==> src/rtl/uart_pkg.sv <==
// Shared UART definitions: bit timing helper, byte-level FSM encoding, frame width.
package uart_pkg;

   localparam int UART_DATA_BITS = 8;

   // Byte-level receive/transmit FSM encoding
   localparam logic [1:0] ST_IDLE  = 2'd0;
   localparam logic [1:0] ST_START = 2'd1;
   localparam logic [1:0] ST_DATA  = 2'd2;
   localparam logic [1:0] ST_STOP  = 2'd3;

   // Clocks per bit period, integer-truncated
   function automatic int clks_per_bit(input int clk_hz, input int baud);
      return clk_hz / baud;
   endfunction

endpackage

==> src/rtl/uart_byte_rx.sv <==
// 8N1 byte receiver: rxd synchroniser plus start/data/stop bit FSM.
// Emits the received byte with a one-cycle byte_valid, or a one-cycle frame_err
// when the stop bit is low. After a frame error no new start is accepted until
// the line has been seen high again, so a held break yields a single error.
module uart_byte_rx
   import uart_pkg::*;
#(
   parameter int CLKS_PER_BIT = 10416
) (
   input  logic       clk,
   input  logic       rst_n,
   input  logic       rxd,
   output logic [7:0] byte_out,
   output logic       byte_valid,
   output logic       frame_err,
   output logic       busy,
   output logic       start_det,
   output logic       byte_ok,
   output logic [7:0] byte_data,
   output logic [1:0] state_dbg
);

   localparam int CW   = $clog2(CLKS_PER_BIT + 1);
   localparam int HALF = CLKS_PER_BIT / 2;

   logic          rx_meta;
   logic          rx_s;
   logic [1:0]    state;
   logic [CW-1:0] cnt;
   logic [2:0]    bit_idx;
   logic [7:0]    shreg;
   logic          wait_high;
   logic          tick;

   // Two-flop synchroniser, idles high
   always_ff @(posedge clk or negedge rst_n) begin
      if (!rst_n) begin
         rx_meta <= 1'b1;
         rx_s    <= 1'b1;
      end else begin
         rx_meta <= rxd;
         rx_s    <= rx_meta;
      end
   end

   // Sample-point and event decode; the counter expires when it reaches zero
   always_comb begin
      tick      = (cnt == '0);
      start_det = (state == ST_IDLE) && !rx_s && !wait_high;
      byte_ok   = (state == ST_STOP) && tick && rx_s;
      byte_data = shreg;
      busy      = (state != ST_IDLE);
      state_dbg = state;
   end

   // Bit FSM: half-bit to mid-start, then one full bit per data/stop sample
   always_ff @(posedge clk or negedge rst_n) begin
      if (!rst_n) begin
         state      <= ST_IDLE;
         cnt        <= '0;
         bit_idx    <= '0;
         shreg      <= '0;
         wait_high  <= 1'b0;
         byte_out   <= '0;
         byte_valid <= 1'b0;
         frame_err  <= 1'b0;
      end else begin
         byte_valid <= 1'b0;
         frame_err  <= 1'b0;
         case (state)
            ST_IDLE: begin
               if (rx_s) wait_high <= 1'b0;
               if (start_det) begin
                  state <= ST_START;
                  cnt   <= CW'(HALF - 1);
               end
            end
            ST_START: begin
               if (tick) begin
                  if (!rx_s) begin
                     state   <= ST_DATA;
                     cnt     <= CW'(CLKS_PER_BIT - 1);
                     bit_idx <= '0;
                  end else begin
                     state <= ST_IDLE;
                  end
               end else begin
                  cnt <= cnt - 1'b1;
               end
            end
            ST_DATA: begin
               if (tick) begin
                  shreg <= {rx_s, shreg[7:1]};
                  cnt   <= CW'(CLKS_PER_BIT - 1);
                  if (bit_idx == 3'(UART_DATA_BITS - 1)) state <= ST_STOP;
                  else bit_idx <= bit_idx + 1'b1;
               end else begin
                  cnt <= cnt - 1'b1;
               end
            end
            default: begin
               if (tick) begin
                  state <= ST_IDLE;
                  if (rx_s) begin
                     byte_out   <= shreg;
                     byte_valid <= 1'b1;
                  end else begin
                     frame_err <= 1'b1;
                     wait_high <= 1'b1;
                  end
               end else begin
                  cnt <= cnt - 1'b1;
               end
            end
         endcase
      end
   end

endmodule

==> src/rtl/uart_word_rx.sv <==
// UART word receiver: packs WORD_BYTES good bytes, first byte most significant,
// into word_out with a one-cycle word_valid aligned to the last byte_valid.
// A frame error or an idle gap of TIMEOUT_BITS bit-times drops a partial word.
module uart_word_rx
   import uart_pkg::*;
#(
   parameter int CLK_HZ       = 100_000_000,
   parameter int BAUD         = 9600,
   parameter int WORD_BYTES   = 2,
   parameter int TIMEOUT_BITS = 20
) (
   input  logic                    clk,
   input  logic                    rst_n,
   input  logic                    rxd,
   output logic [7:0]              byte_out,
   output logic                    byte_valid,
   output logic [8*WORD_BYTES-1:0] word_out,
   output logic                    word_valid,
   output logic                    frame_err,
   output logic                    busy
);

   localparam int CPB      = clks_per_bit(CLK_HZ, BAUD);
   localparam int W        = UART_DATA_BITS * WORD_BYTES;
   localparam int TO_LIMIT = TIMEOUT_BITS * CPB;
   localparam int TW       = $clog2(TO_LIMIT + 1);

   logic          start_det;
   logic          byte_ok;
   logic [7:0]    byte_data;
   logic [1:0]    rx_state;
   logic [W-1:0]  word_sr;
   logic [W-1:0]  next_word;
   logic [2:0]    byte_cnt;
   logic          word_last;
   logic [TW-1:0] timer;
   logic          timer_run;
   logic          timeout_hit;

   uart_byte_rx #(.CLKS_PER_BIT(CPB)) u_byte_rx (
      .clk        (clk),
      .rst_n      (rst_n),
      .rxd        (rxd),
      .byte_out   (byte_out),
      .byte_valid (byte_valid),
      .frame_err  (frame_err),
      .busy       (busy),
      .start_det  (start_det),
      .byte_ok    (byte_ok),
      .byte_data  (byte_data),
      .state_dbg  (rx_state)
   );

   // New byte enters the LSB; timer runs only while idle holding a partial word
   always_comb begin
      next_word   = (word_sr << 8) | W'(byte_data);
      word_last   = (byte_cnt == 3'(WORD_BYTES - 1));
      timer_run   = (rx_state == ST_IDLE) && !start_det && (byte_cnt != '0);
      timeout_hit = timer_run && (timer == TW'(TO_LIMIT - 1));
   end

   // Inter-byte idle timer, restarted by every start-bit detect
   always_ff @(posedge clk or negedge rst_n) begin
      if (!rst_n)          timer <= '0;
      else if (!timer_run) timer <= '0;
      else                 timer <= timer + 1'b1;
   end

   // Word packer: updates on the stop-bit sample so word_valid lines up with byte_valid
   always_ff @(posedge clk or negedge rst_n) begin
      if (!rst_n) begin
         word_sr    <= '0;
         byte_cnt   <= '0;
         word_out   <= '0;
         word_valid <= 1'b0;
      end else begin
         word_valid <= 1'b0;
         if (frame_err || timeout_hit) begin
            word_sr  <= '0;
            byte_cnt <= '0;
         end else if (byte_ok) begin
            if (word_last) begin
               word_out   <= next_word;
               word_valid <= 1'b1;
               word_sr    <= '0;
               byte_cnt   <= '0;
            end else begin
               word_sr  <= next_word;
               byte_cnt <= byte_cnt + 1'b1;
            end
         end
      end
   end

endmodule

==> config.mk <==
export PLATFORM = ihp-sg13g2
export DESIGN_NAME = uart_word_rx
export DESIGN_NICKNAME = d
export VERILOG_FILES = /design/src/rtl/uart_pkg.sv /design/src/rtl/uart_byte_rx.sv /design/src/rtl/uart_word_rx.sv
export SDC_FILE = /design/constraint.sdc
export NUM_CORES = 1
export LEC_CHECK = 0
export BUFFER_PORTS_ARGS = -buffer_cell sg13g2_buf_1
export CAP_MARGIN = 20
export CORE_MARGIN = 20
export CORE_UTILIZATION = 35
export DETAILED_ROUTE_END_ITERATION = 16
export HOLD_SLACK_MARGIN = 0.08
export SYNTH_ARGS = -nofsm -noshare
export SYNTH_HDL_FRONTEND = slang
export SYNTH_SLANG_ARGS = --single-unit
==> constraint.sdc <==
create_clock -name clk -period 1.9 [get_ports clk]
set_input_delay 0.285 -clock clk [delete_from_list [all_inputs] [get_ports clk]]
set_output_delay 0.285 -clock clk [all_outputs]
set_load 0.02 [all_outputs]
==> impl_metrics.json, run 1 <==
{
  "cts_root_buf": "buf_8",
  "finClkSkew_ns": 0.0104,
  "worstSetupPathType": "reg -> reg",
  "grt_pass1_vias": 2867,
  "yosysTopAreaCell": "dfrbpq_1",
  "cts_setup_buffers": 0,
  "io_pins": 31,
  "finalCriticalPeriod_ns": 1.51,
  "cts_buffers": 17,
  "power.internal_uw": 3960,
  "p_leak_uw": 0.747,
  "dp_hpwl_microns": 7920,
  "drc": 0,
  "endpoint_kind": "flip-flop",
  "cp.arrival_ns": 1.69,
  "cts_num_sinks": 86,
  "pwr-share-seq_pct": 56.7,
  "crit_path_start_kind": "flip-flop",
  "drv_cap": 0,
  "grtUsagemetal3_pct": 7.72,
  "drtPass1Iterations": 4,
  "die_area_sq_um": 32900,
  "antenna_found_initial": 0,
  "path_clk_slew_ns": 0.03,
  "power_density_nw_per_um2": 581,
  "routed_via_density": 6.32,
  "comb_power_share_pct": 4.2,
  "violations": "max-fanout violations",
  "crit_fanout": 8,
  "drv_fanout": 1,
  "synth_common_cells": "dfrbpq_1 (86), mux2_1 (32), nor2_1 (30)",
  "drt_iter0_markers": 120,
  "fillers": 1097,
  "fin_nets": 422,
  "ys.flop_type": "dfrbpq_1",
  "ctsHtreeMaxLevel": 4,
  "postCtsHoldBufs": 0,
  "hold_path.class": "in -> reg",
  "wire_per_inst_microns": 25.3,
  "globalRoutemetal2Util_pct": 11.3,
  "track_usage_pct": 4.65,
  "grt_use_metal4_pct": 0,
  "die_h_microns": 182,
  "synth_area_per_cell_sq_um": 20.0,
  "setup_viol": 0,
  "power_switching_uw": 766,
  "synth_cell_types": 27,
  "grt_pass1_wl_microns": 18000,
  "grt_max_degree": 17,
  "drt_wl_total_microns": 10800,
  "yosysTopAreaCellShare_pct": 60.1,
  "pwr-share-clk_pct": 39.0,
  "start_util_pct": 36.5,
  "gp_congestion": 0.497,
  "seq_area_frac_synth_pct": 60.1,
  "yosys.cell_count.top_type": "dfrbpq_1",
  "relSlewSlack_pct": 84.0,
  "cpMaxStageDelayCell": "buf_1",
  "clkLatencyLatePin_ns": 0.29,
  "slowest_delay_ns": 0.27,
  "route.vias.total": 2697,
  "grt-ovfl-total": 0,
  "fmax_mhz": 662,
  "critPathRequiredTime_ns": 2.08,
  "fp.dieW_microns": 182,
  "synth_seq_cells": 86,
  "synthCells": 350,
  "drive_gt1_share_pct": 5.15,
  "worstMarginPinSlew_ns": 0.401,
  "period_share_pct": 79.5,
  "outcome": "finished, violations left",
  "switching_share_pct": 16.2,
  "cp_cell_sequence": "nand2_1 -> nor4_1 -> inv_1 -> nor4_2 -> buf_1 -> mux2_1",
  "ir_drop_v": 0.00284,
  "syn_to_final_growth_pct": 16.2,
  "syn-cell-area_sq_um": 7010,
  "clk_path_buf_depth": 2,
  "reg2reg_slack_ns": 0.39,
  "fin_setup_tns_ns": 0,
  "rows": 36,
  "cts_tree": "done",
  "synthTopCellsByArea": "dfrbpq_1 (60%), mux2_1 (8.3%), o21ai_1 (3.2%)",
  "rsz0062_at_grt": "no",
  "syn-num-nets": 353,
  "total_power_uw": 4730,
  "taps": 0,
  "ant_nets": 0,
  "cts_resized": 0,
  "final_hold_viol_count": 0,
  "yosysWarningCount": 1,
  "core_sq_um": 19200,
  "maxSlewViolCount": 0,
  "grt.busiest_layer": "Metal2",
  "io_buffer_count": 30,
  "finalHoldWorstSlack_ns": 0.104,
  "num_antenna_cells": 0
}
[worst max-delay path: cells and delay by family (launching register included)]
family | cells | cell delay (ns)
multiplexers | 1 | 0.22
AND/OR/NAND/NOR | 3 | 0.56
flip-flops | 1 | 0.26
buffers and inverters | 2 | 0.36
[flip-flops by register name, summed over array words and instances (netlist names)]
| name | flops |
|---|---|
| byte_cnt | 3 |
| timer | 18 |
| u_byte_rx.bit_idx | 3 |
| u_byte_rx.byte_data | 8 |
| u_byte_rx.byte_out | 8 |
| u_byte_rx.byte_valid | 1 |
| u_byte_rx.cnt | 14 |
| u_byte_rx.frame_err | 1 |
| u_byte_rx.rx_meta | 1 |
| u_byte_rx.rx_s | 1 |
| u_byte_rx.state_dbg | 2 |
| u_byte_rx.wait_high | 1 |
| word_out | 16 |
| word_sr | 8 |
| word_valid | 1 |
[cell type report]
| cell class | instances | area, sq um | area share (%) |
|---|---|---|---|
| Inverter | 16 | 87.1 | 1.07 |
| Clock buffer | 17 | 749 | 9.20 |
| Clock inverter | 10 | 54.4 | 0.668 |
| Sequential cell | 86 | 4210 | 51.7 |
| Timing Repair Buffer | 65 | 475 | 5.84 |
| Multi-Input combinational cell | 233 | 2560 | 31.5 |
[power by group through the flow]
stage                     registers [uW]  logic (uW)  clock network, uW
final                               2680         200               1850
after CTS                           2680         202               1880
after detailed placement            2700         199                  0
after global placement              2700         193                  0
after global routing                2690         229               1950
after floorplan                     2690         147                  0
[logic make-up after synthesis]
logic type,after synthesis,share of synthesized area [%]
muxes,32,8.28
xor gates and xnor gates,19,3.93
AOI/OAI and AO/OA,62,8.67
and+or+nand+nor,120,15.7
buffers and inverters,31,3.31
DFF,86,60.1
[worst paths after layout]
kind,start,depth (start not counted),end
setup reg to reg,u_byte_rx.state_dbg[1],6,word_out[3]
max in group asynchronous,rst_n,4,u_byte_rx.byte_data[0]
hold reg to reg,u_byte_rx.rx_meta,0,u_byte_rx.rx_s
setup / recovery,u_byte_rx.state_dbg[1],6,word_out[3]
hold / removal,rxd,2,u_byte_rx.rx_meta
min in group asynchronous,rst_n,1,word_out[12]
[cell usage in the layout, fill, tap and decap left out, types with 9 or more instances in the layout]
master / synthesis / layout
mux2_1: 32 / 32
xnor2_1: 10 / 10
dfrbpq_1: 86 / 86
a21o_1: 9 / 9
inv_1: 16 / 26
nand4_1: 9 / 9
nand2_1: 22 / 22
nor2_1: 30 / 30
buf_1: 11 / 63
a21oi_1: 23 / 23
nand3_1: 20 / 20
xor2_1: 9 / 9
o21ai_1: 25 / 25
buf_16: 0 / 16
[per-layer routing]
metal | share of wire (%) | vias to the layer above | wire length [microns]
Metal1 | - | 1448 | -
Metal2 | 52 | 1215 | 5590
Metal3 | 47 | 34 | 5080
Metal4 | 1.0 | 0 | 111
Metal5 | 0 | - | 0
[metrics by stage]
step / util (%) / instances / cell area [sq um] / setup slack (ns)
4_1_cts: 42.4 / 427 / 8140 / 0.392
5_1_grt: 42.4 / 427 / 8140 / 0.259
6_report: 42.4 / 427 / 8140 / 0.389
3_5_place_dp: 38.2 / 400 / 7340 / 0.409
3_3_place_gp: 38.2 / 400 / 7340 / 0.409
2_1_floorplan: - / 350 / 7010 / 0.263
Note: power is estimated with default switching activity, not from simulation.
==> run 2, diff against run 1 <==
- clock period: 1.9 -> 1.2 ns (I/O delays scaled with it)
==> run 2 against run 1 <==
  * The run ends with max-fanout violations, negative setup slack unresolved
  * Maximum frequency rose by 18%
  * Largest cell class unchanged
  * Die area unchanged
  * Largest power group unchanged
  * Total power increased by 62%
  * Non-clock buffer count is 67 higher
  * Final cell count up 16%
  * Cell area grew 11%
  * Wire length rose by 6.4%
  * Utilization is 4.9 points higher
==> impl_metrics.json, run 2 (same netlist as run 1, synthesis figures left out) <==
{
  "cts_root_buf": "buf_8",
  "hold_path.class": "in -> async",
  "grt_max_degree": 17,
  "drive_gt1_share_pct": 16.4,
  "top_regs": "timer x18, word_out x16, u_byte_rx.cnt x14",
  "endpoint_kind": "flip-flop",
  "critPathRequiredTime_ns": 1.38,
  "maxSlewViolCount": 0,
  "gp_congestion": 0.479,
  "final_common_cell": "buf_1",
  "die_h_microns": 182,
  "die_area_sq_um": 32900,
  "io_buffer_count": 30,
  "crit_path_start_kind": "flip-flop",
  "finalCriticalPeriod_ns": 1.28,
  "drtPass1Iterations": 4,
  "violations": "max-fanout violations, negative setup slack",
  "largest_reg_flops": 18,
  "drc": 0,
  "drt_iter0_markers": 182,
  "cts_num_sinks": 86,
  "p_leak_uw": 0.695,
  "fp.dieW_microns": 182,
  "relSlewSlack_pct": 90.2,
  "setup_viol": 46,
  "io_pins": 31,
  "worstSetupPathType": "reg -> reg",
  "path_clk_slew_ns": 0.03,
  "worstMarginPinSlew_ns": 0.245,
  "grt-ovfl-total": 0,
  "final_hold_viol_count": 0,
  "rows": 36,
  "routed_via_density": 5.96,
  "total_power_uw": 7650,
  "route.vias.total": 2944,
  "core_sq_um": 19200,
  "taps": 0,
  "antenna_found_initial": 0,
  "grt_pass1_wl_microns": 18500,
  "cts_buffers": 17,
  "grt_pass1_vias": 3033,
  "finalHoldWorstSlack_ns": 0.174,
  "clkLatencyLatePin_ns": 0.29,
  "ctsHtreeMaxLevel": 4,
  "cp.arrival_ns": 1.45,
  "reg2reg_depth": 7,
  "fin_nets": 489,
  "drt_wl_total_microns": 11500,
  "num_antenna_cells": 0,
  "wire_per_inst_microns": 23.2,
  "outcome": "finished, violations left",
  "crit_fanout": 8,
  "ant_nets": 0,
  "drv_fanout": 1,
  "fmax_mhz": 784,
  "rsz0062_at_grt": "yes",
  "finClkSkew_ns": 0.00551,
  "start_util_pct": 36.5,
  "dp_hpwl_microns": 8320,
  "syn_to_final_growth_pct": 29.5,
  "setup_slack_ns": -0.0759,
  "drv_cap": 0,
  "clk_path_buf_depth": 2,
  "regMostFlops": "timer",
  "power_density_nw_per_um2": 843,
  "track_usage_pct": 4.78,
  "cts_tree": "done",
  "final_cell_mix": "buf_1 (95), dfrbpq_1 (83), mux2_1 (32)",
  "period_share_pct": 106,
  "ir_drop_v": 0.0208
}
-- run 2: cell count changes in the layout (fill, tap and decap cells not counted), sizes merged --
cell	delta
buf	+66
dlygate4sd3	+1
-- run 2: critical path: stages, from the launching register on --
cell      delay, ns
dfrbpq_2       0.18
nor4_2         0.17
nand4_1        0.16
buf_4          0.11
nor4_2         0.17
buf_2          0.13
buf_8          0.09
mux2_1         0.15
-- run 2: metal layers --
layer   wire [microns]  track usage, %  up-vias
Metal1               -               -     1571
Metal2            6150            11.7     1324
Metal3            5160            7.84       45
Metal4             164               0        4
Metal5               7               0        -
-- run 2: final timing paths --
check                                   from                     to  slack [ns]
min in group clk           u_byte_rx.rx_meta         u_byte_rx.rx_s        0.19
max in group asynchronous              rst_n      u_byte_rx.cnt[11]        0.62
max reg2reg                 u_byte_rx.cnt[3]            word_out[7]       -0.08
max                         u_byte_rx.cnt[3]            word_out[7]       -0.08
min reg2reg                u_byte_rx.rx_meta         u_byte_rx.rx_s        0.19
min                                    rst_n  u_byte_rx.byte_out[0]        0.17
-- run 2: report_power, final --
part           internal, uW  switching [uW]  total (uW)
Clock                  2020             916        2930
Sequential             4130            63.4        4200
Combinational           224             298         522
-- run 2: layout make-up --
class | instances | area, sq um
clock inverters | 10 | 54.4
inverters | 16 | 105
multi-input cells | 233 | 2660
clock buffers | 17 | 749
flip-flops and latches | 86 | 4220
repair buffers | 132 | 1290
fillers | 1099 | 10100
-- run 2: repair_timing --
action / 4_1_cts / 5_1_grt
setup buffers: 4 / 8
gates resized for setup: 18 / 24
hold endpoints to repair: 1 / 0
hold buffers: 1 / 0
pin swaps: 9 / 15
endpoints found under the setup margin: 54 / 74
-- run 2: per-stage QoR --
stage / util [%] / cell area [sq um] / cells / setup WS [ns] / TNS [ns]
floorplan: - / 7200 / 350 / -0.426 / -8.13
global placement: 41.2 / 7920 / 455 / -0.0712 / -2.45
detailed placement: 41.2 / 7920 / 455 / -0.116 / -3.40
CTS: 46.2 / 8870 / 486 / -0.0998 / -2.35
global route: 47.3 / 9080 / 494 / -0.156 / -5.36
finish: 47.3 / 9080 / 494 / -0.0759 / -1.71
==> run 3, diff against run 2 <==
- SYNTH_HIERARCHICAL: default -> 1
==> run 3 against run 2 <==
  * Final cell count is 4.5% higher
  * Critical path depth is 3 higher
  * Via count is 8.0% higher
  * Count of clock-buffer cells in the layout is 5 higher
  * Highest routed layer is now Metal4
  * Total power is 3.1% higher
  * First-iteration DRC count is 30% lower
  * Maximum frequency is 20% lower
  * The flow still finishes with violations (max-fanout violations, negative setup slack)
  * Synthesized cell count is 4.6% higher
  * Flip-flop and latch count stayed put
  * Clock power is 2% higher
  * Worst hold slack better by 0.019 ns
==> impl_metrics.json, run 3 <==
{
  "regMostFlops": "timer",
  "dp_hpwl_microns": 9040,
  "cts_buffers": 17,
  "taps": 0,
  "wire_per_inst_microns": 24.3,
  "finClkSkew_ns": 0.00542,
  "ys.flop_type": "dfrbpq_1",
  "syn_to_final_growth_pct": 27.8,
  "path_clk_slew_ns": 0.03,
  "grt.busiest_layer": "Metal2",
  "drt_iter0_markers": 128,
  "fin_nets": 506,
  "grt_pass1_wl_microns": 20000,
  "worstMarginPinSlew_ns": 0.232,
  "maxSlewViolCount": 0,
  "route.vias.total": 3179,
  "cts_tree": "done",
  "clkLatencyLatePin_ns": 0.29,
  "relSlewSlack_pct": 90.7,
  "cp_cell_sequence": "nor4_2 -> and4_1 -> nand4_1 -> buf_2 -> inv_4 -> nand2_2 -> or4_1 -> a21oi_2 -> buf_8 -> mux2_2",
  "cp.depth": 10,
  "yosys.cell_count.top_type": "dfrbpq_1",
  "critPathRequiredTime_ns": 1.37,
  "die_area_sq_um": 33900,
  "rsz0062_at_grt": "yes",
  "drv_fanout": 1,
  "globalRoutemetal2Util_pct": 13.3,
  "final_cell_mix": "buf_1 (98), dfrbpq_1 (82), nor2_1 (40)",
  "cts_root_buf": "buf_8",
  "synth_common_cells": "dfrbpq_1 (86), nor2_1 (41), mux2_1 (27)",
  "drv_cap": 0,
  "synth_cell_types": 33,
  "start_util_pct": 36.2,
  "setup_viol": 57,
  "grt_use_metal4_pct": 0,
  "endpoint_kind": "flip-flop",
  "ctsHtreeMaxLevel": 4,
  "grtUsagemetal3_pct": 7.72,
  "power_density_nw_per_um2": 851,
  "seq_area_frac_synth_pct": 58.1,
  "cpMaxStageDelayCell": "and4_1",
  "track_usage_pct": 5.10,
  "drc": 0,
  "largest_reg_flops": 18,
  "outcome": "finished, violations left",
  "slowest_delay_ns": 0.20,
  "synth_area_per_cell_sq_um": 19.8,
  "io_buffer_count": 30,
  "cp.arrival_ns": 1.76,
  "die_h_microns": 184,
  "core_sq_um": 20100,
  "critical_path.top_delay_family": "simple AND/OR/NAND/NOR gates",
  "syn-num-nets": 369,
  "crit_path_start_kind": "flip-flop",
  "final_common_cell": "buf_1",
  "reg2reg_depth": 10,
  "p_leak_uw": 0.737,
  "min_delay_path_depth": 0,
  "crit_fanout": 8,
  "clk_path_buf_depth": 2,
  "drt_wl_total_microns": 12500,
  "synthTopCellsByArea": "dfrbpq_1 (58%), mux2_1 (6.8%), nor2_1 (4.1%)",
  "finalCriticalPeriod_ns": 1.59,
  "antenna_found_initial": 0,
  "ir_drop_v": 0.0146,
  "grt_max_degree": 17,
  "grt-ovfl-total": 0,
  "worstSetupPathType": "reg -> reg",
  "synthCells": 366,
  "violations": "max-fanout violations, negative setup slack",
  "rows": 37,
  "cts_num_sinks": 86,
  "ant_nets": 0,
  "yosysTopAreaCell": "dfrbpq_1",
  "syn-cell-area_sq_um": 7260,
  "gp_congestion": 0.466,
  "grt_pass1_vias": 3255,
  "period_share_pct": 133,
  "io_pins": 31,
  "fin_area_sq_um": 9280,
  "drive_gt1_share_pct": 19.0,
  "crit_buf_inv": 3,
  "drtPass1Iterations": 4,
  "hold_path.class": "reg -> reg",
  "synth_seq_cells": 86,
  "yosysWarningCount": 4,
  "num_antenna_cells": 0,
  "setup_slack_ns": -0.390,
  "fp.dieW_microns": 184,
  "routed_via_density": 6.16,
  "final_hold_viol_count": 0,
  "dpl-instance-area_sq_um": 8120,
  "fmax_mhz": 629,
  "yosysTopAreaCellShare_pct": 58.1,
  "utilization_pct": 46.2,
  "top_regs": "timer x18, word_out x16, u_byte_rx/cnt x14"
}
==> run 3: per-layer routing <==
metal / part of all wire (%) / routed length [microns]
Metal4: 0.81 / 102
Metal5: 0 / 0
Metal2: 57 / 7190
Metal3: 42 / 5230
==> run 3: path summary, 6_finish.rpt <==
path                       slack [ns]                   end         startpoint
setup / recovery                -0.39           word_out[1]  u_byte_rx/cnt[13]
hold / removal                   0.19        u_byte_rx/rx_s  u_byte_rx/rx_meta
setup reg to reg                -0.39           word_out[1]  u_byte_rx/cnt[13]
hold reg to reg                  0.19        u_byte_rx/rx_s  u_byte_rx/rx_meta
max in group asynchronous        0.59  u_byte_rx/bit_idx[0]              rst_n
min in group asynchronous        0.25          word_out[13]              rst_n
==> run 3: repair_timing <==
action / CTS / global route
hold buffers: 1 / 0
gates resized for setup: 26 / 16
endpoints found under the hold margin: 1 / 0
pin swaps: 18 / 18
setup endpoints to repair: 62 / 67
setup buffers: 13 / 12
==> run 3: metrics by stage <==
stage          setup WS (ns)  hold WS [ns]  total power [uW]  TNS [ns]  std cells
5_1_grt               -0.541         0.205              8140    -19.12        516
3_3_place_gp          -0.371         0.185              4830     -8.84        470
4_1_cts               -0.366         0.196              7900     -9.36        511
3_5_place_dp          -0.378         0.185              4860     -9.25        470
2_1_floorplan         -0.488         0.184              4600     -8.95        366
6_report              -0.390         0.193              7890    -11.42        516
==> run 3: cells by family (layout without fill, tap and decap cells) <==
family,Yosys count,in the layout,synth area share (%)
compound gates,68,68,9.44
xor+xnor,13,13,2.60
buf+inv,32,182,3.63
flops,86,86,58.1
mux,34,34,8.68
simple gates,133,133,17.6
==> run 3: worst register-to-register path, stage delays in order, from the launching register on <==
cell and delay [ns]:
dfrbpq_2 0.19, nor4_2 0.18, and4_1 0.20, nand4_1 0.10
buf_2 0.11, inv_4 0.03, nand2_2 0.05, or4_1 0.18
a21oi_2 0.13, buf_8 0.13, mux2_2 0.18
==> run 3: final cells by class <==
class,count,area (sq um)
clock buffers,22,786
clock inverters,10,54.4
fillers,1159,10800
inverters,19,112
multi-input cells,248,2880
flip-flops and latches,86,4220
repair buffers,131,1220
==> run 3: power breakdown <==
part | switching (uW) | internal [uW] | total, uW
Combinational | 386 | 303 | 690
Sequential | 70.5 | 4150 | 4220
Clock | 914 | 2060 | 2980
